<file path="src/rtl/lifo_arbiter_if.sv">
// Requester and stack-side signal bundle for lifo_arbiter.
// slave = the arbiter; master = requesters plus the stack model that feeds dataOut/flags.
interface lifo_arbiter_if #(parameter int DW = 4);
    logic          req0, req1;
    logic          rw0, rw1;
    logic [DW-1:0] din0, din1;
    logic          gnt0, gnt1;
    logic          done0, done1;
    logic          err0, err1;
    logic [DW-1:0] dout0, dout1;
    logic          busy;
    logic [DW-1:0] lifo_dataIn;
    logic          lifo_RW;
    logic          lifo_EN;
    logic [DW-1:0] lifo_dataOut;
    logic          lifo_EMPTY;
    logic          lifo_FULL;

    modport slave (
        input  req0, req1, rw0, rw1, din0, din1,
        input  lifo_dataOut, lifo_EMPTY, lifo_FULL,
        output gnt0, gnt1, done0, done1, err0, err1, dout0, dout1, busy,
        output lifo_dataIn, lifo_RW, lifo_EN
    );

    modport master (
        output req0, req1, rw0, rw1, din0, din1,
        output lifo_dataOut, lifo_EMPTY, lifo_FULL,
        input  gnt0, gnt1, done0, done1, err0, err1, dout0, dout1, busy,
        input  lifo_dataIn, lifo_RW, lifo_EN
    );
endinterface

</file>
<file path="src/rtl/lifo_arbiter.sv">
// Two-requester arbiter/sequencer in front of the shared LIFO stack.
// Define LIFO_ARB_RR_EN for round-robin arbitration; default is fixed priority (req0 first).
module lifo_arbiter #(
    parameter int DW = 4
) (
    input  logic          clk,
    input  logic          rst_n,
    lifo_arbiter_if.slave bus
);

    typedef enum logic [1:0] {IDLE, ISSUE, CAPT, RESP} state_t;

    state_t state;
    logic   win;
    logic   op_rw;
    logic   pick;
    logic   pick_rw;
    logic [DW-1:0] pick_din;
    logic   reject;

`ifdef LIFO_ARB_RR_EN
    logic ptr;

    always_comb pick = (bus.req0 && bus.req1) ? ptr : bus.req1;
`else
    always_comb pick = bus.req0 ? 1'b0 : 1'b1;
`endif

    // Flags are only trusted in IDLE; nothing else moves the stack.
    always_comb begin
        pick_rw  = pick ? bus.rw1  : bus.rw0;
        pick_din = pick ? bus.din1 : bus.din0;
        reject   = pick_rw ? bus.lifo_EMPTY : bus.lifo_FULL;
    end

    always_ff @(posedge clk or negedge rst_n) begin
        if (!rst_n) begin
            state           <= IDLE;
            win             <= 1'b0;
            op_rw           <= 1'b1;
            bus.gnt0        <= 1'b0;
            bus.gnt1        <= 1'b0;
            bus.done0       <= 1'b0;
            bus.done1       <= 1'b0;
            bus.err0        <= 1'b0;
            bus.err1        <= 1'b0;
            bus.dout0       <= '0;
            bus.dout1       <= '0;
            bus.busy        <= 1'b0;
            bus.lifo_dataIn <= '0;
            bus.lifo_RW     <= 1'b1;
            bus.lifo_EN     <= 1'b0;
`ifdef LIFO_ARB_RR_EN
            ptr             <= 1'b0;
`endif
        end else begin
            case (state)
                IDLE: begin
                    if (bus.req0 || bus.req1) begin
                        win      <= pick;
                        op_rw    <= pick_rw;
                        bus.gnt0 <= ~pick;
                        bus.gnt1 <= pick;
                        bus.busy <= 1'b1;
`ifdef LIFO_ARB_RR_EN
                        ptr      <= ~ptr;
`endif
                        if (reject) begin
                            state     <= RESP;
                            bus.done0 <= ~pick;
                            bus.done1 <= pick;
                            bus.err0  <= ~pick;
                            bus.err1  <= pick;
                        end else begin
                            state           <= ISSUE;
                            bus.lifo_EN     <= 1'b1;
                            bus.lifo_RW     <= pick_rw;
                            bus.lifo_dataIn <= pick_din;
                        end
                    end
                end
                ISSUE: begin
                    bus.lifo_EN <= 1'b0;
                    if (op_rw) begin
                        state <= CAPT;
                    end else begin
                        state     <= RESP;
                        bus.done0 <= ~win;
                        bus.done1 <= win;
                    end
                end
                CAPT: begin
                    if (win) bus.dout1 <= bus.lifo_dataOut;
                    else     bus.dout0 <= bus.lifo_dataOut;
                    bus.done0 <= ~win;
                    bus.done1 <= win;
                    state     <= RESP;
                end
                RESP: begin
                    bus.done0 <= 1'b0;
                    bus.done1 <= 1'b0;
                    bus.err0  <= 1'b0;
                    bus.err1  <= 1'b0;
                    bus.gnt0  <= 1'b0;
                    bus.gnt1  <= 1'b0;
                    bus.busy  <= 1'b0;
                    state     <= IDLE;
                end
                default: state <= IDLE;
            endcase
        end
    end

endmodule
</file>
<file path="src/flat_wrapper.sv">
// flat-port wrapper written by rule: the top's interface ports become plain ports
module lifo_arbiter_flat 
#(
    parameter int DW = 4
)
  (clk, rst_n, bus_req0, bus_req1, bus_rw0, bus_rw1, bus_din0, bus_din1, bus_lifo_dataOut, bus_lifo_EMPTY, bus_lifo_FULL, bus_gnt0, bus_gnt1, bus_done0, bus_done1, bus_err0, bus_err1, bus_dout0, bus_dout1, bus_busy, bus_lifo_dataIn, bus_lifo_RW, bus_lifo_EN);
  lifo_arbiter_if #(.DW(DW)) bus_i ();
  input  logic clk;
  input  logic rst_n;
  input wire logic [$bits(bus_i.req0)-1:0] bus_req0;
  input wire logic [$bits(bus_i.req1)-1:0] bus_req1;
  input wire logic [$bits(bus_i.rw0)-1:0] bus_rw0;
  input wire logic [$bits(bus_i.rw1)-1:0] bus_rw1;
  input wire logic [$bits(bus_i.din0)-1:0] bus_din0;
  input wire logic [$bits(bus_i.din1)-1:0] bus_din1;
  input wire logic [$bits(bus_i.lifo_dataOut)-1:0] bus_lifo_dataOut;
  input wire logic [$bits(bus_i.lifo_EMPTY)-1:0] bus_lifo_EMPTY;
  input wire logic [$bits(bus_i.lifo_FULL)-1:0] bus_lifo_FULL;
  output wire logic [$bits(bus_i.gnt0)-1:0] bus_gnt0;
  output wire logic [$bits(bus_i.gnt1)-1:0] bus_gnt1;
  output wire logic [$bits(bus_i.done0)-1:0] bus_done0;
  output wire logic [$bits(bus_i.done1)-1:0] bus_done1;
  output wire logic [$bits(bus_i.err0)-1:0] bus_err0;
  output wire logic [$bits(bus_i.err1)-1:0] bus_err1;
  output wire logic [$bits(bus_i.dout0)-1:0] bus_dout0;
  output wire logic [$bits(bus_i.dout1)-1:0] bus_dout1;
  output wire logic [$bits(bus_i.busy)-1:0] bus_busy;
  output wire logic [$bits(bus_i.lifo_dataIn)-1:0] bus_lifo_dataIn;
  output wire logic [$bits(bus_i.lifo_RW)-1:0] bus_lifo_RW;
  output wire logic [$bits(bus_i.lifo_EN)-1:0] bus_lifo_EN;
  assign bus_i.req0 = bus_req0;
  assign bus_i.req1 = bus_req1;
  assign bus_i.rw0 = bus_rw0;
  assign bus_i.rw1 = bus_rw1;
  assign bus_i.din0 = bus_din0;
  assign bus_i.din1 = bus_din1;
  assign bus_i.lifo_dataOut = bus_lifo_dataOut;
  assign bus_i.lifo_EMPTY = bus_lifo_EMPTY;
  assign bus_i.lifo_FULL = bus_lifo_FULL;
  assign bus_gnt0 = bus_i.gnt0;
  assign bus_gnt1 = bus_i.gnt1;
  assign bus_done0 = bus_i.done0;
  assign bus_done1 = bus_i.done1;
  assign bus_err0 = bus_i.err0;
  assign bus_err1 = bus_i.err1;
  assign bus_dout0 = bus_i.dout0;
  assign bus_dout1 = bus_i.dout1;
  assign bus_busy = bus_i.busy;
  assign bus_lifo_dataIn = bus_i.lifo_dataIn;
  assign bus_lifo_RW = bus_i.lifo_RW;
  assign bus_lifo_EN = bus_i.lifo_EN;
  lifo_arbiter #(.DW(DW)) u_core (.clk(clk), .rst_n(rst_n), .bus(bus_i));
endmodule
</file>
<file path="config.mk">
export PLATFORM = asap7
export DESIGN_NAME = lifo_arbiter_flat
export DESIGN_NICKNAME = d
export VERILOG_FILES = /design/src/rtl/lifo_arbiter_if.sv /design/src/rtl/lifo_arbiter.sv /design/src/flat_wrapper.sv
export SDC_FILE = /design/constraint.sdc
export NUM_CORES = 1
export LEC_CHECK = 0
export ABC_AREA = 1
export BUFFER_PORTS_ARGS = -buffer_cell BUFx2_ASAP7_75t_R
export CAP_MARGIN = 20
export CORE_MARGIN = 1.2
export CORE_UTILIZATION = 54
export CORNER = WC
export DETAILED_ROUTE_END_ITERATION = 10
export PLACE_DENSITY = 0.92
export SYNTH_ARGS = -nofsm -noshare
export SYNTH_HDL_FRONTEND = slang
export SYNTH_SLANG_ARGS = --single-unit
</file>
<file path="constraint.sdc">
# times in ps, capacitances in fF
create_clock -name clk -period 400 [get_ports clk]
set_input_delay 20 -clock clk [delete_from_list [all_inputs] [get_ports clk]]
set_output_delay 20 -clock clk [all_outputs]
set_load 1 [all_outputs]
</file>
After elaboration in Yosys (flattened, before gate mapping)
Index checks and enable logic that the tools add are counted.
{"block": "totals", "reg_bits": 25, "in_bits": 20, "elab_cells": 63}
{"block": "op_classes", "n_eq_ne": 7, "n_mux": 27, "n_bitwise": 2, "n_reduce_logical": 12}
{"op": "$mux 1", "n": 15}
{"op": "$pmux 1 s2", "n": 6}
{"op": "$reduce_and 3->1", "n": 4}
{"op": "$pmux 1 s4", "n": 2}
{"op": "$pmux 2 s4", "n": 1}
{"op": "$reduce_and 2->1", "n": 4}
{"op": "$eq 2x2->1 const B", "n": 2}
{"op": "$mux 2", "n": 2}
{"op": "$mux 4", "n": 1}
{"op": "$ne 2x1->1 const B", "n": 2}
{"op": "$ne 2x2->1 const B", "n": 2}
{"op": "$reduce_bool 2->1", "n": 2}
{"op": "$eq 2x1->1 const B", "n": 1}
{"op": "$logic_not 2->1", "n": 1}
{"op": "$not 1->1", "n": 2}
{"op": "$logic_or 1x1->1", "n": 1}

Longest topological paths before layout
Gate-level depths: netlist (run 1).
{"block": "depth", "depth_word": 5, "ltp_mapped": 7, "mapped_depth_nobuf": 7}

Worst setup path after synthesis (run 1)
Ideal clock, no wire load.
{"block": "synth_timing", "path_kind": "register -> register", "start": "reg u_core.state[0]", "end": "reg u_core.bus.err0 (netlist name)", "setup_ps": 36.3, "t_arrival_ps": 303.9, "required_ps": 363.7, "slack_ps": 59.7, "path_stages_with_launch": 6, "path_cell_list": "DFFASRHQNx1 > AND2x4 > NAND2x2 > AND2x4 > OAI21x1 > NAND2x1"}
{"block": "synth_via", "elab_chain_cells": 3, "word_cells_on_any_way": 7, "cone_classes": "eq/ne (3); mux (1); reduce/logical (3)"}
{"element": "from (decl)", "line_no": "lifo_arbiter.sv:13", "rtl": "state_t state;"}
{"element": "from (signal assigned)", "line_no": "lifo_arbiter.sv:38", "rtl": "state <= IDLE;"}
{"element": "from (signal assigned)", "line_no": "lifo_arbiter.sv:69", "rtl": "state <= RESP;"}
{"element": "from (signal assigned)", "line_no": "lifo_arbiter.sv:75", "rtl": "state <= ISSUE;"}
{"element": "$logic_not 2->1 / $eq 2x2->1 (equally long branches)", "line_no": "lifo_arbiter.sv:57", "rtl": "case (state)"}
{"element": "$ne 2x1->1 (no line) / $reduce_bool 2->1 (equally long branches)"}
{"element": "$reduce_and 3->1 (no line)"}
Parallel ways exist; a longest one is shown, timed or not.
A chain may end at the register's enable or synchronous reset.

Worst setup path in the final report (run 1)
{"block": "layout_timing", "start": "reg u_core.state[0]", "end": "reg u_core.bus.done1 (netlist name)"}
{"block": "layout_via", "elab_chain_cells": 3, "word_cells_on_any_way": 9, "cone_classes": "eq/ne (6); mux (1); reduce/logical (2)"}
{"element": "$eq 2x1->1 / $logic_not 2->1 (equally long branches)", "line_no": "lifo_arbiter.sv:57"}
{"element": "$ne 2x2->1 (no line) / $ne 2x1->1 (equally long branches)"}
{"element": "$reduce_and 3->1 (no line)"}
Parallel ways exist; a longest one is shown, timed or not.

==> metrics.md, run 1 <==
| Metric | Value |
|---|---|
| Initial Util | 0.574 |
| Worst Setup Slack, final | 27.4 ps |
| Die span in y | 8.66 microns |
| Final setup vio count | 0 |
| Seq pwr share | 0.378 |
| HPWL Detailed | between 200 and 300 microns |
| Yosys top cell by area | DFFASRHQNx1 |
| Num rows | 22 |
| Count leader, synth | INVx1 |
| Post-route minimum period | 373 ps |
| Final slew viol count | 0 |
| Inserted Diodes | 0 |
| TritonCTS Buffers | 3 |
| Critical path depth | 6 |
| Crit. End Element | register |
| Crit path cell chain | AND2x4 > NAND2x1 > OAI21x1 > INVx1 > NAND3x1 > NAND2x1 |
| Status | finished clean |
| FF-to-FF Start | u_core.state[0]$_DFFE_PN0P_ |
| Pleak | about 250 nW |
| Slew @ Worst Pin | roughly 160 ps |
| Commonest cells post-synth | INVx1 (31), DFFASRHQNx1 (25), OAI21x1 (24) |
| Area contributors post-synth | DFFASRHQNx1 (45%), OAI21x1 (13%), INVx1 (6.4%) |
| Worst vdd ir | 3460 uV |
| Nets | between 200 and 300 |
| Via count | approximately 1600 |
| I/O Buffers | 40 |
| Post-Route WL | 387 microns |
| RSZ-0062 raised after global routing | no |
| Final hold vios | 0 |
| Global placement routability congestion | between 0.4 and 0.5 |
| TNS Setup | 0 ps |
| DRC violations left | 0 |
| Critical-path top delay cell | DFFASRHQNx1 |
| Reg-to-reg endpoint | u_core.bus.done1$_DFFE_PN0P_ |
| Post-CTS Setup Bufs | 0 |
| Clock Sink Count | 25 |
| Slew HR | 0.513 |
| Worst hold-check slack | roughly 3.0 ps |
| Filler cells | between 150 and 200 |
| Mapped Cells | between 150 and 200 |
| Worst path bufs/invs | 1 |
| Hold_sp | bus_req1 |
| CP startpoint kind | register |
| Pwr Density | 10800 nW/um^2 |
| Clock power share | 0.082 |
| Comb power frac | 0.540 |
| Final period util | 0.932 |
| Syn. warnings | 1 |
| Multi-input gate area | about 9.4 sq um |
| Post-synth ARST share | 1.00 |
| Critical Path AT | about 420 ps |
| Core area | 36.9 sq um |
| Min-delay worst type | input pin to register |
| Avg Inst Size Synth | about 0.14 sq um |
| Synth top area share | 0.448 |
| Cells on worst reg2reg path | 6 |
| Drt initial violations | 25 |
| Final cell count without fillers | ~290 |
| # IOs | just over 40 |
| Synthesis-stage register bit count | 25 |
| CTS tree | built |
| Cts repair resizes | 0 |
| Synth cell types | 22 |
| Data required time of the worst path | about 450 ps |
| Layout cell share with drive strength beyond 1 | 0.355 |
| Hold Crit Depth | 5 |
| First-pass GRT wire length | between 600 and 700 microns |
| CP delay by family, top | flip-flops |
| # placed instances | 260 |
| Die width | ~8.7 microns |
| Cell repeated most along the worst path | NAND2x1 |
| Vias/cell | ~5.5 |
| Mapped cell area | around 21 sq um |
| Skew-Pair Late Insertion Delay | 74 ps |
| WL per Instance | ~1.3 microns |
| Initial DRT Pass Iterations | 3 |
| Part of the Yosys area used for sequential elements | 0.448 |
| Post-DRT Antenna Nets | 0 |
| CTS HTree Levels | 1 |
| Fmax | 2.68 GHz |
| Worst path max stage delay | 138 ps |
| Most common flop cell mapped by yosys | DFFASRHQNx1 |
| Number of global-route vias before repair | about 1500 |
| Reg2reg setup slack | roughly 27 ps |
| CTS max path bufs | 2 |
| Critical path class | register to register |
| Pint | 0.000179 W |
| Total track usage | 0.0676 |
| Worst Path Max Fanout | 7 |
| Max Clock Skew | roughly 8.7 ps |
| Net Sw Power | around 0.00012 W |
| Layout area overhead | 32.4% |
| Largest net degree at the start of global routing | 24 |
| Reg clk slew, reported paths | roughly 65 ps |
| Final Util | 0.760 |
| Hold EP | u_core.op_rw$_DFFE_PN1P_ |
| Root Buffer | BUFx2 |
| Max cap viols | 0 |
| Worst slack, placed | 38.5 ps |
| Switch share | 0.405 |
| Total gr overflow | 0 |
| Storage cell area | around 9.5 sq um |
| DIE AREA | around 75 sq um |
sequential cells by signal, indices dropped and copies added (netlist names), 2 cells and up:
signal	count
u_core.bus.lifo_dataIn	4
u_core.state	2
u_core.bus.dout0	4
u_core.bus.dout1	4
layer usage:
| metal | wire [microns] | track usage | up-vias | part of all wire |
|---|---|---|---|---|
| M1 | - | - | 633 | - |
| M2 | 142 | 0.143 | 850 | 0.37 |
| M3 | 191 | 0.133 | 77 | 0.49 |
| M4 | 35 | 0.0205 | 18 | 0.090 |
| M5 | 18 | 0.0338 | 0 | 0.047 |
| M6 | 0 | 0 | 0 | 0 |
| M7 | 0 | 0 | - | 0 |
worst min-delay path: stages:
cell and delay [ps]:
BUFx2 21, NOR2x2 19, INVx3 13, AO21x1 28
OAI21x1 11
through the flow:
| stage | cell area [sq um] | power (W) |
|---|---|---|
| final | 28.0 | 0.000302 |
| after global routing | 28.0 | 0.000317 |
| after CTS | 28.0 | 0.000304 |
| after detailed placement | 25.9 | 0.000277 |
| after global placement | 25.9 | 0.000275 |
| after floorplan | 22.2 | 0.000240 |
kinds of logic after synthesis:
kind of cell / share of synthesized area
buffers and inverters: 0.105
flip-flops: 0.448
AND/OR/NAND/NOR: 0.210
AO/OA/AOI/OAI: 0.236
other: 0.00207
worst max path at each step:
| stage | startpoint | endpoint | slack (ps) |
|---|---|---|---|
| after floorplan | u_core.state[0]$_DFFE_PN0P_ | u_core.bus.err0$_DFFE_PN0P_ | 60 |
| after global placement | u_core.state[0]$_DFFE_PN0P_ | u_core.bus.done0$_DFFE_PN0P_ | 50 |
| after detailed placement | u_core.state[0]$_DFFE_PN0P_ | u_core.bus.done1$_DFFE_PN0P_ | 38 |
| after CTS | u_core.state[0]$_DFFE_PN0P_ | u_core.bus.done1$_DFFE_PN0P_ | 27 |
| after global routing | u_core.state[0]$_DFFE_PN0P_ | u_core.bus.done1$_DFFE_PN0P_ | 16 |
| final | u_core.state[0]$_DFFE_PN0P_ | u_core.bus.done1$_DFFE_PN0P_ | 27 |
cell usage in the layout, fill, tap and decap left out:
master and instances:
DFFASRHQNx1 25, AOI21x1 8, NAND2x1 14, INVx4 1, AO21x1 13, INVx3 2
AND3x1 2, NAND3x1 4, AND3x2 1, OAI21x1 24, AND2x2 6, BUFx2 70
INVx2 1, OA211x2 1, NAND2x2 1, TIEHIx1 25, AND2x4 2, INVx1 31
NOR2x1 12, NOR2x2 2
timing repair:
action,in CTS,in global routing
endpoints found under the hold margin,37,0
hold buffers,25,0
endpoints found under the setup margin,0,0
power by group through the flow:
stage               Combinational (W)  Sequential [W]   Clock, W
detailed placement           0.000161        0.000116          0
CTS                          0.000165        0.000115  0.0000247
floorplan                    0.000127        0.000114          0
global route                 0.000174        0.000116  0.0000266
finish                       0.000163        0.000114  0.0000247
global placement             0.000159        0.000115          0
final cells by class:
cell class	instances	area share
clock buffers	4	0.0104
multi-input cells	90	0.336
tie cells	25	0.0390
flip-flops and latches	25	0.338
repair buffers	66	0.172
inverters	35	0.0588
well taps	44	0.0458
Power figures use the tool's default switching activity.
==> inputs of run 2 (changes only) <==
- GPL_TIMING_DRIVEN: not set -> 0
==> metrics.md, run 2 (same netlist as run 1, synthesis figures left out) <==
| Metric | Value |
|---|---|
| CP startpoint kind | register |
| Critical path depth | 6 (unchanged) |
| RSZ-0062 raised after global routing | no |
| CTS tree | built |
| Clock Sink Count | 25 (unchanged) |
| Worst Setup Slack, final | 23.3 ps (-4.02 ps) |
| Reg-to-reg endpoint | u_core.bus.done1$_DFFE_PN0P_ |
| Final cell count without fillers | 293 (+1.4%) |
| Post-Route WL | 388 microns (+0.26%) |
| Design area | 28.7 sq um (+2.2%) |
| Via count | 1571 (-0.44%) |
| Final hold vios | 0 (unchanged) |
| Max cap viols | 0 (unchanged) |
| Critical Path Source | u_core.state[0]$_DFFE_PN0P_ |
| DIE AREA | 75.0 sq um (unchanged) |
| Commonest non-fill, non-tap cell in the layout | BUFx2 |
| Total gr overflow | 0 (unchanged) |
| Status | finished clean |
| Reg clk slew, reported paths | 66 ps (about the same) |
| Num rows | 22 (unchanged) |
| Pint | 0.000189 W (+5.4%) |
| Pwr Density | 10900 nW/um^2 (+1.6%) |
| Global placement routability congestion | 0.489 (+1.3%) |
| Cells on worst reg2reg path | 6 (unchanged) |
| Drt initial violations | 27 (+8.0%) |
| Post-DRT Antenna Nets | 0 (unchanged) |
| Worst path max stage delay | 141 ps (+3 ps) |
| Most frequent cells in the layout | BUFx2 (71), INVx1 (31), DFFASRHQNx1 (25), TIEHIx1 (25), OAI21x1 (24) |
| Vias/cell | 5.36 (-1.8%) |
| Final setup vio count | 0 (unchanged) |
| Root Buffer | BUFx2 |
| Switch share | 0.396 (-0.00882) |
| DRC violations left | 0 (unchanged) |
| Worst path bufs/invs | 1 (unchanged) |
| Critical Path AT | 423 ps (+5 ps) |
| Post-route minimum period | 377 ps (+4.02 ps) |
| First-pass GRT wire length | 680 microns (+2.6%) |
| Clock power share | 0.100 (+0.018) |
| Crit. End Element | register |
| Number of global-route vias before repair | 1577 (+2.4%) |
| Critical path class | register to register |
| Placed cell area | 26.4 sq um (+1.9%) |
| Worst vdd ir | 3620 uV (+4.7%) |
| Skew-Pair Late Insertion Delay | 73 ps (about the same) |
| I/O Buffers | 40 (unchanged) |
| Core area | 36.9 sq um (unchanged) |
| Largest net degree at the start of global routing | 24 (unchanged) |
| Layout cell share with drive strength beyond 1 | 0.365 (+0.0104) |
| Cell repeated most along the worst path | NAND2x1 |
| Min-delay worst type | input pin to register |
| Worst Path Max Fanout | 7 (unchanged) |
| M2 WL | 134 microns (-5.6%) |
| Final slew viol count | 0 (unchanged) |
| Worst hold-check slack | 3.59 ps (+0.632 ps) |
| Crit path capture | u_core.bus.done1$_DFFE_PN0P_ |
| Die width | 8.66 microns (unchanged) |
| HPWL Detailed | 297 microns (+1.1%) |
| Worst slack, placed | 36.8 ps (-1.74 ps) |
| Crit path cell chain | AND2x4 > NAND2x1 > OAI21x1 > INVx1 > NAND3x1 > NAND2x1 |
| Max Clock Skew | 7.69 ps (-0.972 ps) |
| Data required time of the worst path | 447 ps (about the same) |
| Inserted Diodes | 0 (unchanged) |
| M3 Routed Length | 203 microns (+6.3%) |
| Net Sw Power | 0.000124 W (+1.6%) |
| Pleak | 263 nW (+5.7%) |
| Slew HR | 0.530 (+0.0170) |
| Filler cells | 171 (-6.6%) |
| Seq pwr share | 0.363 (-0.015) |
| # IOs | 41 (unchanged) |
| Fmax | 2.65 GHz (-1.1%) |
| Highest metal used | M5 |
| Critical-path top delay cell | DFFASRHQNx1 |
| Layout area overhead | 35.4% |
| WL per Instance | 1.32 microns (-1.1%) |
| Die span in y | 8.66 microns (unchanged) |
| CTS HTree Levels | 1 (unchanged) |
| Comb power frac | 0.537 (-0.003) |
| Routed wl M4 | 33 microns (-5.7%) |
| Reg2reg setup slack | 23 ps (-4 ps) |
| Total track usage | 0.0691 (+0.00153) |
| FF-to-FF Start | u_core.state[0]$_DFFE_PN0P_ |
| Top flop regs | u_core.bus.dout0: 4 flops, u_core.bus.dout1: 4 flops, u_core.bus.lifo_dataIn: 4 flops |
| CTS max path bufs | 2 (unchanged) |
| Initial Util | 0.574 (unchanged) |
| Slew @ Worst Pin | 151 ps (-5.43 ps) |
| Nets | 270 (+1.5%) |
| TNS Setup | 0 ps (unchanged) |
| # placed instances | 264 (+1.5%) |
| Final period util | 0.942 (+0.0100) |
| Initial DRT Pass Iterations | 2 (-1) |
| CP delay by family, top | flip-flops |
| TritonCTS Buffers | 3 (unchanged) |
==> run 2: cell count changes in the layout (fill, tap and decap cells not counted) <==
cell | previous run | this run
BUFx10 | 0 | 1
BUFx3 | 0 | 1
BUFx12f | 0 | 1
BUFx2 | 70 | 71
==> run 2: power groups by stage <==
stage | clock [W] | sequential [W] | combinational [W]
after floorplan | 0 | 0.000114 | 0.000127
after global placement | 0 | 0.000115 | 0.000163
after detailed placement | 0 | 0.000116 | 0.000166
after CTS | 0.0000316 | 0.000114 | 0.000169
after global routing | 0.0000335 | 0.000116 | 0.000180
final | 0.0000313 | 0.000114 | 0.000168
==> run 2: worst reg2reg max path, stage delays in order, from the launching register on <==
cell,delay [ps]
DFFASRHQNx1,141
AND2x4,59
NAND2x1,32
OAI21x1,36
INVx1,37
NAND3x1,24
NAND2x1,22
==> run 2: what timing repair did <==
item / CTS / global route
hold buffers: 25 / 0
hold endpoints to repair: 37 / 0
resized for setup: 0 / 0
setup buffers: 0 / 0
==> run 2: worst min path at each step <==
stage | startpoint | end | cells after the start
2_1_floorplan | rst_n | u_core.bus.lifo_RW$_DFFE_PN1P_ | 0
3_3_place_gp | rst_n | u_core.bus.dout1[1]$_DFFE_PN0P_ | 1
3_5_place_dp | bus_din1[3] | u_core.bus.lifo_dataIn[3]$_DFFE_PN0P_ | 3
4_1_cts | bus_req1 | u_core.op_rw$_DFFE_PN1P_ | 5
5_1_grt | bus_req1 | u_core.op_rw$_DFFE_PN1P_ | 5
6_report | bus_req1 | u_core.op_rw$_DFFE_PN1P_ | 5
==> run 2: area by class of cell <==
type	instances	area [sq um]	area share
tie cells	25	1.09	0.0381
clock buffers	4	0.423	0.0148
inverters	35	1.65	0.0575
plain buffers	5	0.569	0.0198
well taps	44	1.28	0.0448
repair buffers	65	4.74	0.165
multi-input cells	90	9.43	0.329
flip-flops and latches	25	9.48	0.331
==> run 2: stage by stage <==
| step | total power (W) | utilization |
|---|---|---|
| floorplan | 0.000240 | - |
| global placement | 0.000278 | 0.716 |
| detailed placement | 0.000281 | 0.716 |
| CTS | 0.000315 | 0.777 |
| global route | 0.000329 | 0.777 |
| finish | 0.000314 | 0.777 |
==> run 2: metal layers <==
metal,GRT usage,up-vias
M7,0,-
M6,0,0
M5,0.0304,0
M4,0.0173,17
M3,0.149,78
M2,0.138,835
M1,-,641
==> inputs of run 3 (changes only) <==
- BUFFER_PORTS_ARGS: -buffer_cell BUFx2_ASAP7_75t_R -> -buffer_cell BUFx3_ASAP7_75t_R
==> metrics.md, run 3 (same netlist as run 1, synthesis figures left out) <==
| Metric | Value |
|---|---|
| Reg clk slew, reported paths | 60 ps (-6 ps) |
| Worst hold-check slack | 4.71 ps (+1.12 ps) |
| Min-delay worst type | input pin to register |
| Cell repeated most along the worst path | AND2x4 |
| # placed instances | 264 (unchanged) |
| Post-CTS Setup Bufs | 0 (unchanged) |
| Post-DRT Antenna Nets | 0 (unchanged) |
| Crit path cell chain | AND2x4 > NAND2x2 > AND2x4 > OAI21x1 > NAND2x1 |
| Slew HR | 0.474 (-0.0554) |
| Commonest non-fill, non-tap cell in the layout | BUFx3 |
| CP startpoint kind | register |
| CTS tree | built |
| Pleak | 279 nW (+6.1%) |
| Initial Util | 0.574 (unchanged) |
| RSZ-0062 raised after global routing | no |
| Final Util | 0.783 (+0.00632) |
| Skew-Pair Late Insertion Delay | 71 ps (-3 ps) |
| Max Clock Skew | 6.91 ps (-0.784 ps) |
| Status | finished clean |
| Global placement routability congestion | 0.490 (+0.22%) |
| Worst Path Max Fanout | 10 (+3) |
| Critical Path AT | 420 ps (-4 ps) |
| Worst path max stage delay | 140 ps (about the same) |
| Critical Path Source | u_core.state[0]$_DFFE_PN0P_ |
| Cts hold-fix bufs | 22 (-12%) |
| Final cell count without fillers | 290 (-1.0%) |
| I/O Buffers | 40 (unchanged) |
| Final setup vio count | 0 (unchanged) |
| Root Buffer | BUFx2 |
| Cts repair resizes | 0 (unchanged) |
| HPWL Detailed | 285 microns (-3.9%) |
| Most frequent cells in the layout | BUFx3 (41), INVx1 (31), BUFx2 (29) |
| CTS max path bufs | 2 (unchanged) |
| Worst vdd ir | 3620 uV (about the same) |
| Total gr overflow | 0 (unchanged) |
| Final period util | 0.936 (-0.00522) |
| Die span in y | 8.66 microns (unchanged) |
| Worst slack, placed | 32.9 ps (-3.86 ps) |
| CTS HTree Levels | 1 (unchanged) |
| Drt initial violations | 23 (-15%) |
| Post-Route WL | 380 microns (-2.1%) |
| Pwr Density | 10900 nW/um^2 (-0.42%) |
| Cells on worst reg2reg path | 5 (-1) |
| Num rows | 22 (unchanged) |
| Final slew viol count | 0 (unchanged) |
| Via count | 1561 (-0.64%) |
| Reg2reg setup slack | 25 ps (+2 ps) |
| Reg-to-reg endpoint | u_core.bus.err0$_DFFE_PN0P_ |
| First-pass GRT wire length | 664 microns (-2.4%) |
| Core area | 36.9 sq um (unchanged) |
| Vias/cell | 5.38 (+0.39%) |
| Fmax | 2.67 GHz (+0.56%) |
| Critical-path top delay cell | DFFASRHQNx1 |
| Nets | 267 (-1.1%) |
| Top flop regs | u_core.bus.dout0: 4 flops, u_core.bus.dout1: 4 flops, u_core.bus.lifo_dataIn: 4 flops |
| # IOs | 41 (unchanged) |
| DRC violations left | 0 (unchanged) |
| Final hold vios | 0 (unchanged) |
| Clock Sink Count | 25 (unchanged) |
| Post-route minimum period | 375 ps (-2.09 ps) |
| Crit path capture | u_core.bus.err0$_DFFE_PN0P_ |
| Inserted Diodes | 0 (unchanged) |
| Die width | 8.66 microns (unchanged) |
| Max cap viols | 0 (unchanged) |
| Layout area overhead | 36.5% |
| TritonCTS Buffers | 3 (unchanged) |
| Layout cell share with drive strength beyond 1 | 0.358 (-0.00774) |
| Largest net degree at the start of global routing | 26 (+8.3%) |
| Worst Setup Slack, final | 25.4 ps (+2.09 ps) |
| WL per Instance | 1.31 microns (-1.0%) |
| Number of global-route vias before repair | 1495 (-5.2%) |
| Slew @ Worst Pin | 168 ps (+17.7 ps) |
| TNS Setup | 0 ps (unchanged) |
| Initial DRT Pass Iterations | 2 (unchanged) |
| FF-to-FF Start | u_core.state[0]$_DFFE_PN0P_ |
| Critical path class | register to register |
| DIE AREA | 75.0 sq um (unchanged) |
| Data required time of the worst path | 445 ps (-2 ps) |
| Total track usage | 0.0657 (-0.00336) |
| Crit. End Element | register |
==> run 3: changes by cell type in the layout (fill, tap and decap cells not counted) <==
cell    previous run  this run
BUFx2             71        29
BUFx10             1         0
BUFx3              1        41
==> run 3: layout make-up <==
| type | instances | area (sq um) |
|---|---|---|
| buffer | 5 | 0.569 |
| clock buffer | 4 | 0.292 |
| fill | 182 | 7.99 |
| inverter | 35 | 1.65 |
| multi-input combinational | 90 | 9.43 |
| sequential | 25 | 9.48 |
| tap | 44 | 1.28 |
| tie | 25 | 1.09 |
| timing repair buffer | 62 | 5.10 |
==> run 3: worst min path at each step <==
stage                     startpoint                               to  slack [ps]  cells after the start
after floorplan                rst_n   u_core.bus.lifo_RW$_DFFE_PN1P_         -23                      0
after global placement         rst_n  u_core.bus.dout1[1]$_DFFE_PN0P_          41                      1
after detailed placement       rst_n  u_core.bus.dout1[1]$_DFFE_PN0P_          40                      1
after CTS                   bus_req1         u_core.op_rw$_DFFE_PN1P_           4                      5
after global routing        bus_req1         u_core.op_rw$_DFFE_PN1P_           1                      5
final                       bus_req1         u_core.op_rw$_DFFE_PN1P_           5                      5
==> run 3: report_power, final <==
| group | switching [W] | leakage (nW) | internal (W) |
|---|---|---|---|
| combinational | 0.0000895 | 218 | 0.0000871 |
| clock | 0.0000160 | 3.77 | 0.00000796 |
| sequential | 0.0000178 | 56.6 | 0.0000963 |
==> run 3: stage by stage <==
stage          instance area, sq um  power, W
4_1_cts                        28.9  0.000316
3_5_place_dp                   27.0  0.000290
6_report                       28.9  0.000315
3_3_place_gp                   27.0  0.000288
5_1_grt                        28.9  0.000330
2_1_floorplan                  22.2  0.000240
==> run 3: worst max-delay path, delay by kind of cell (launching register included) <==
kind / cells / cell delay, ps
DFF: 1 / 140
AOI/OAI and AO/OA: 1 / 18
and+or+nand+nor: 4 / 189
==> run 3: routing by layer <==
layer,up-vias,routed length (microns),track usage
M4,15,33,0.0162
M2,823,143,0.142
M6,0,0,0
M3,88,186,0.133
M5,0,17,0.0293
M7,-,0,0
M1,635,-,-
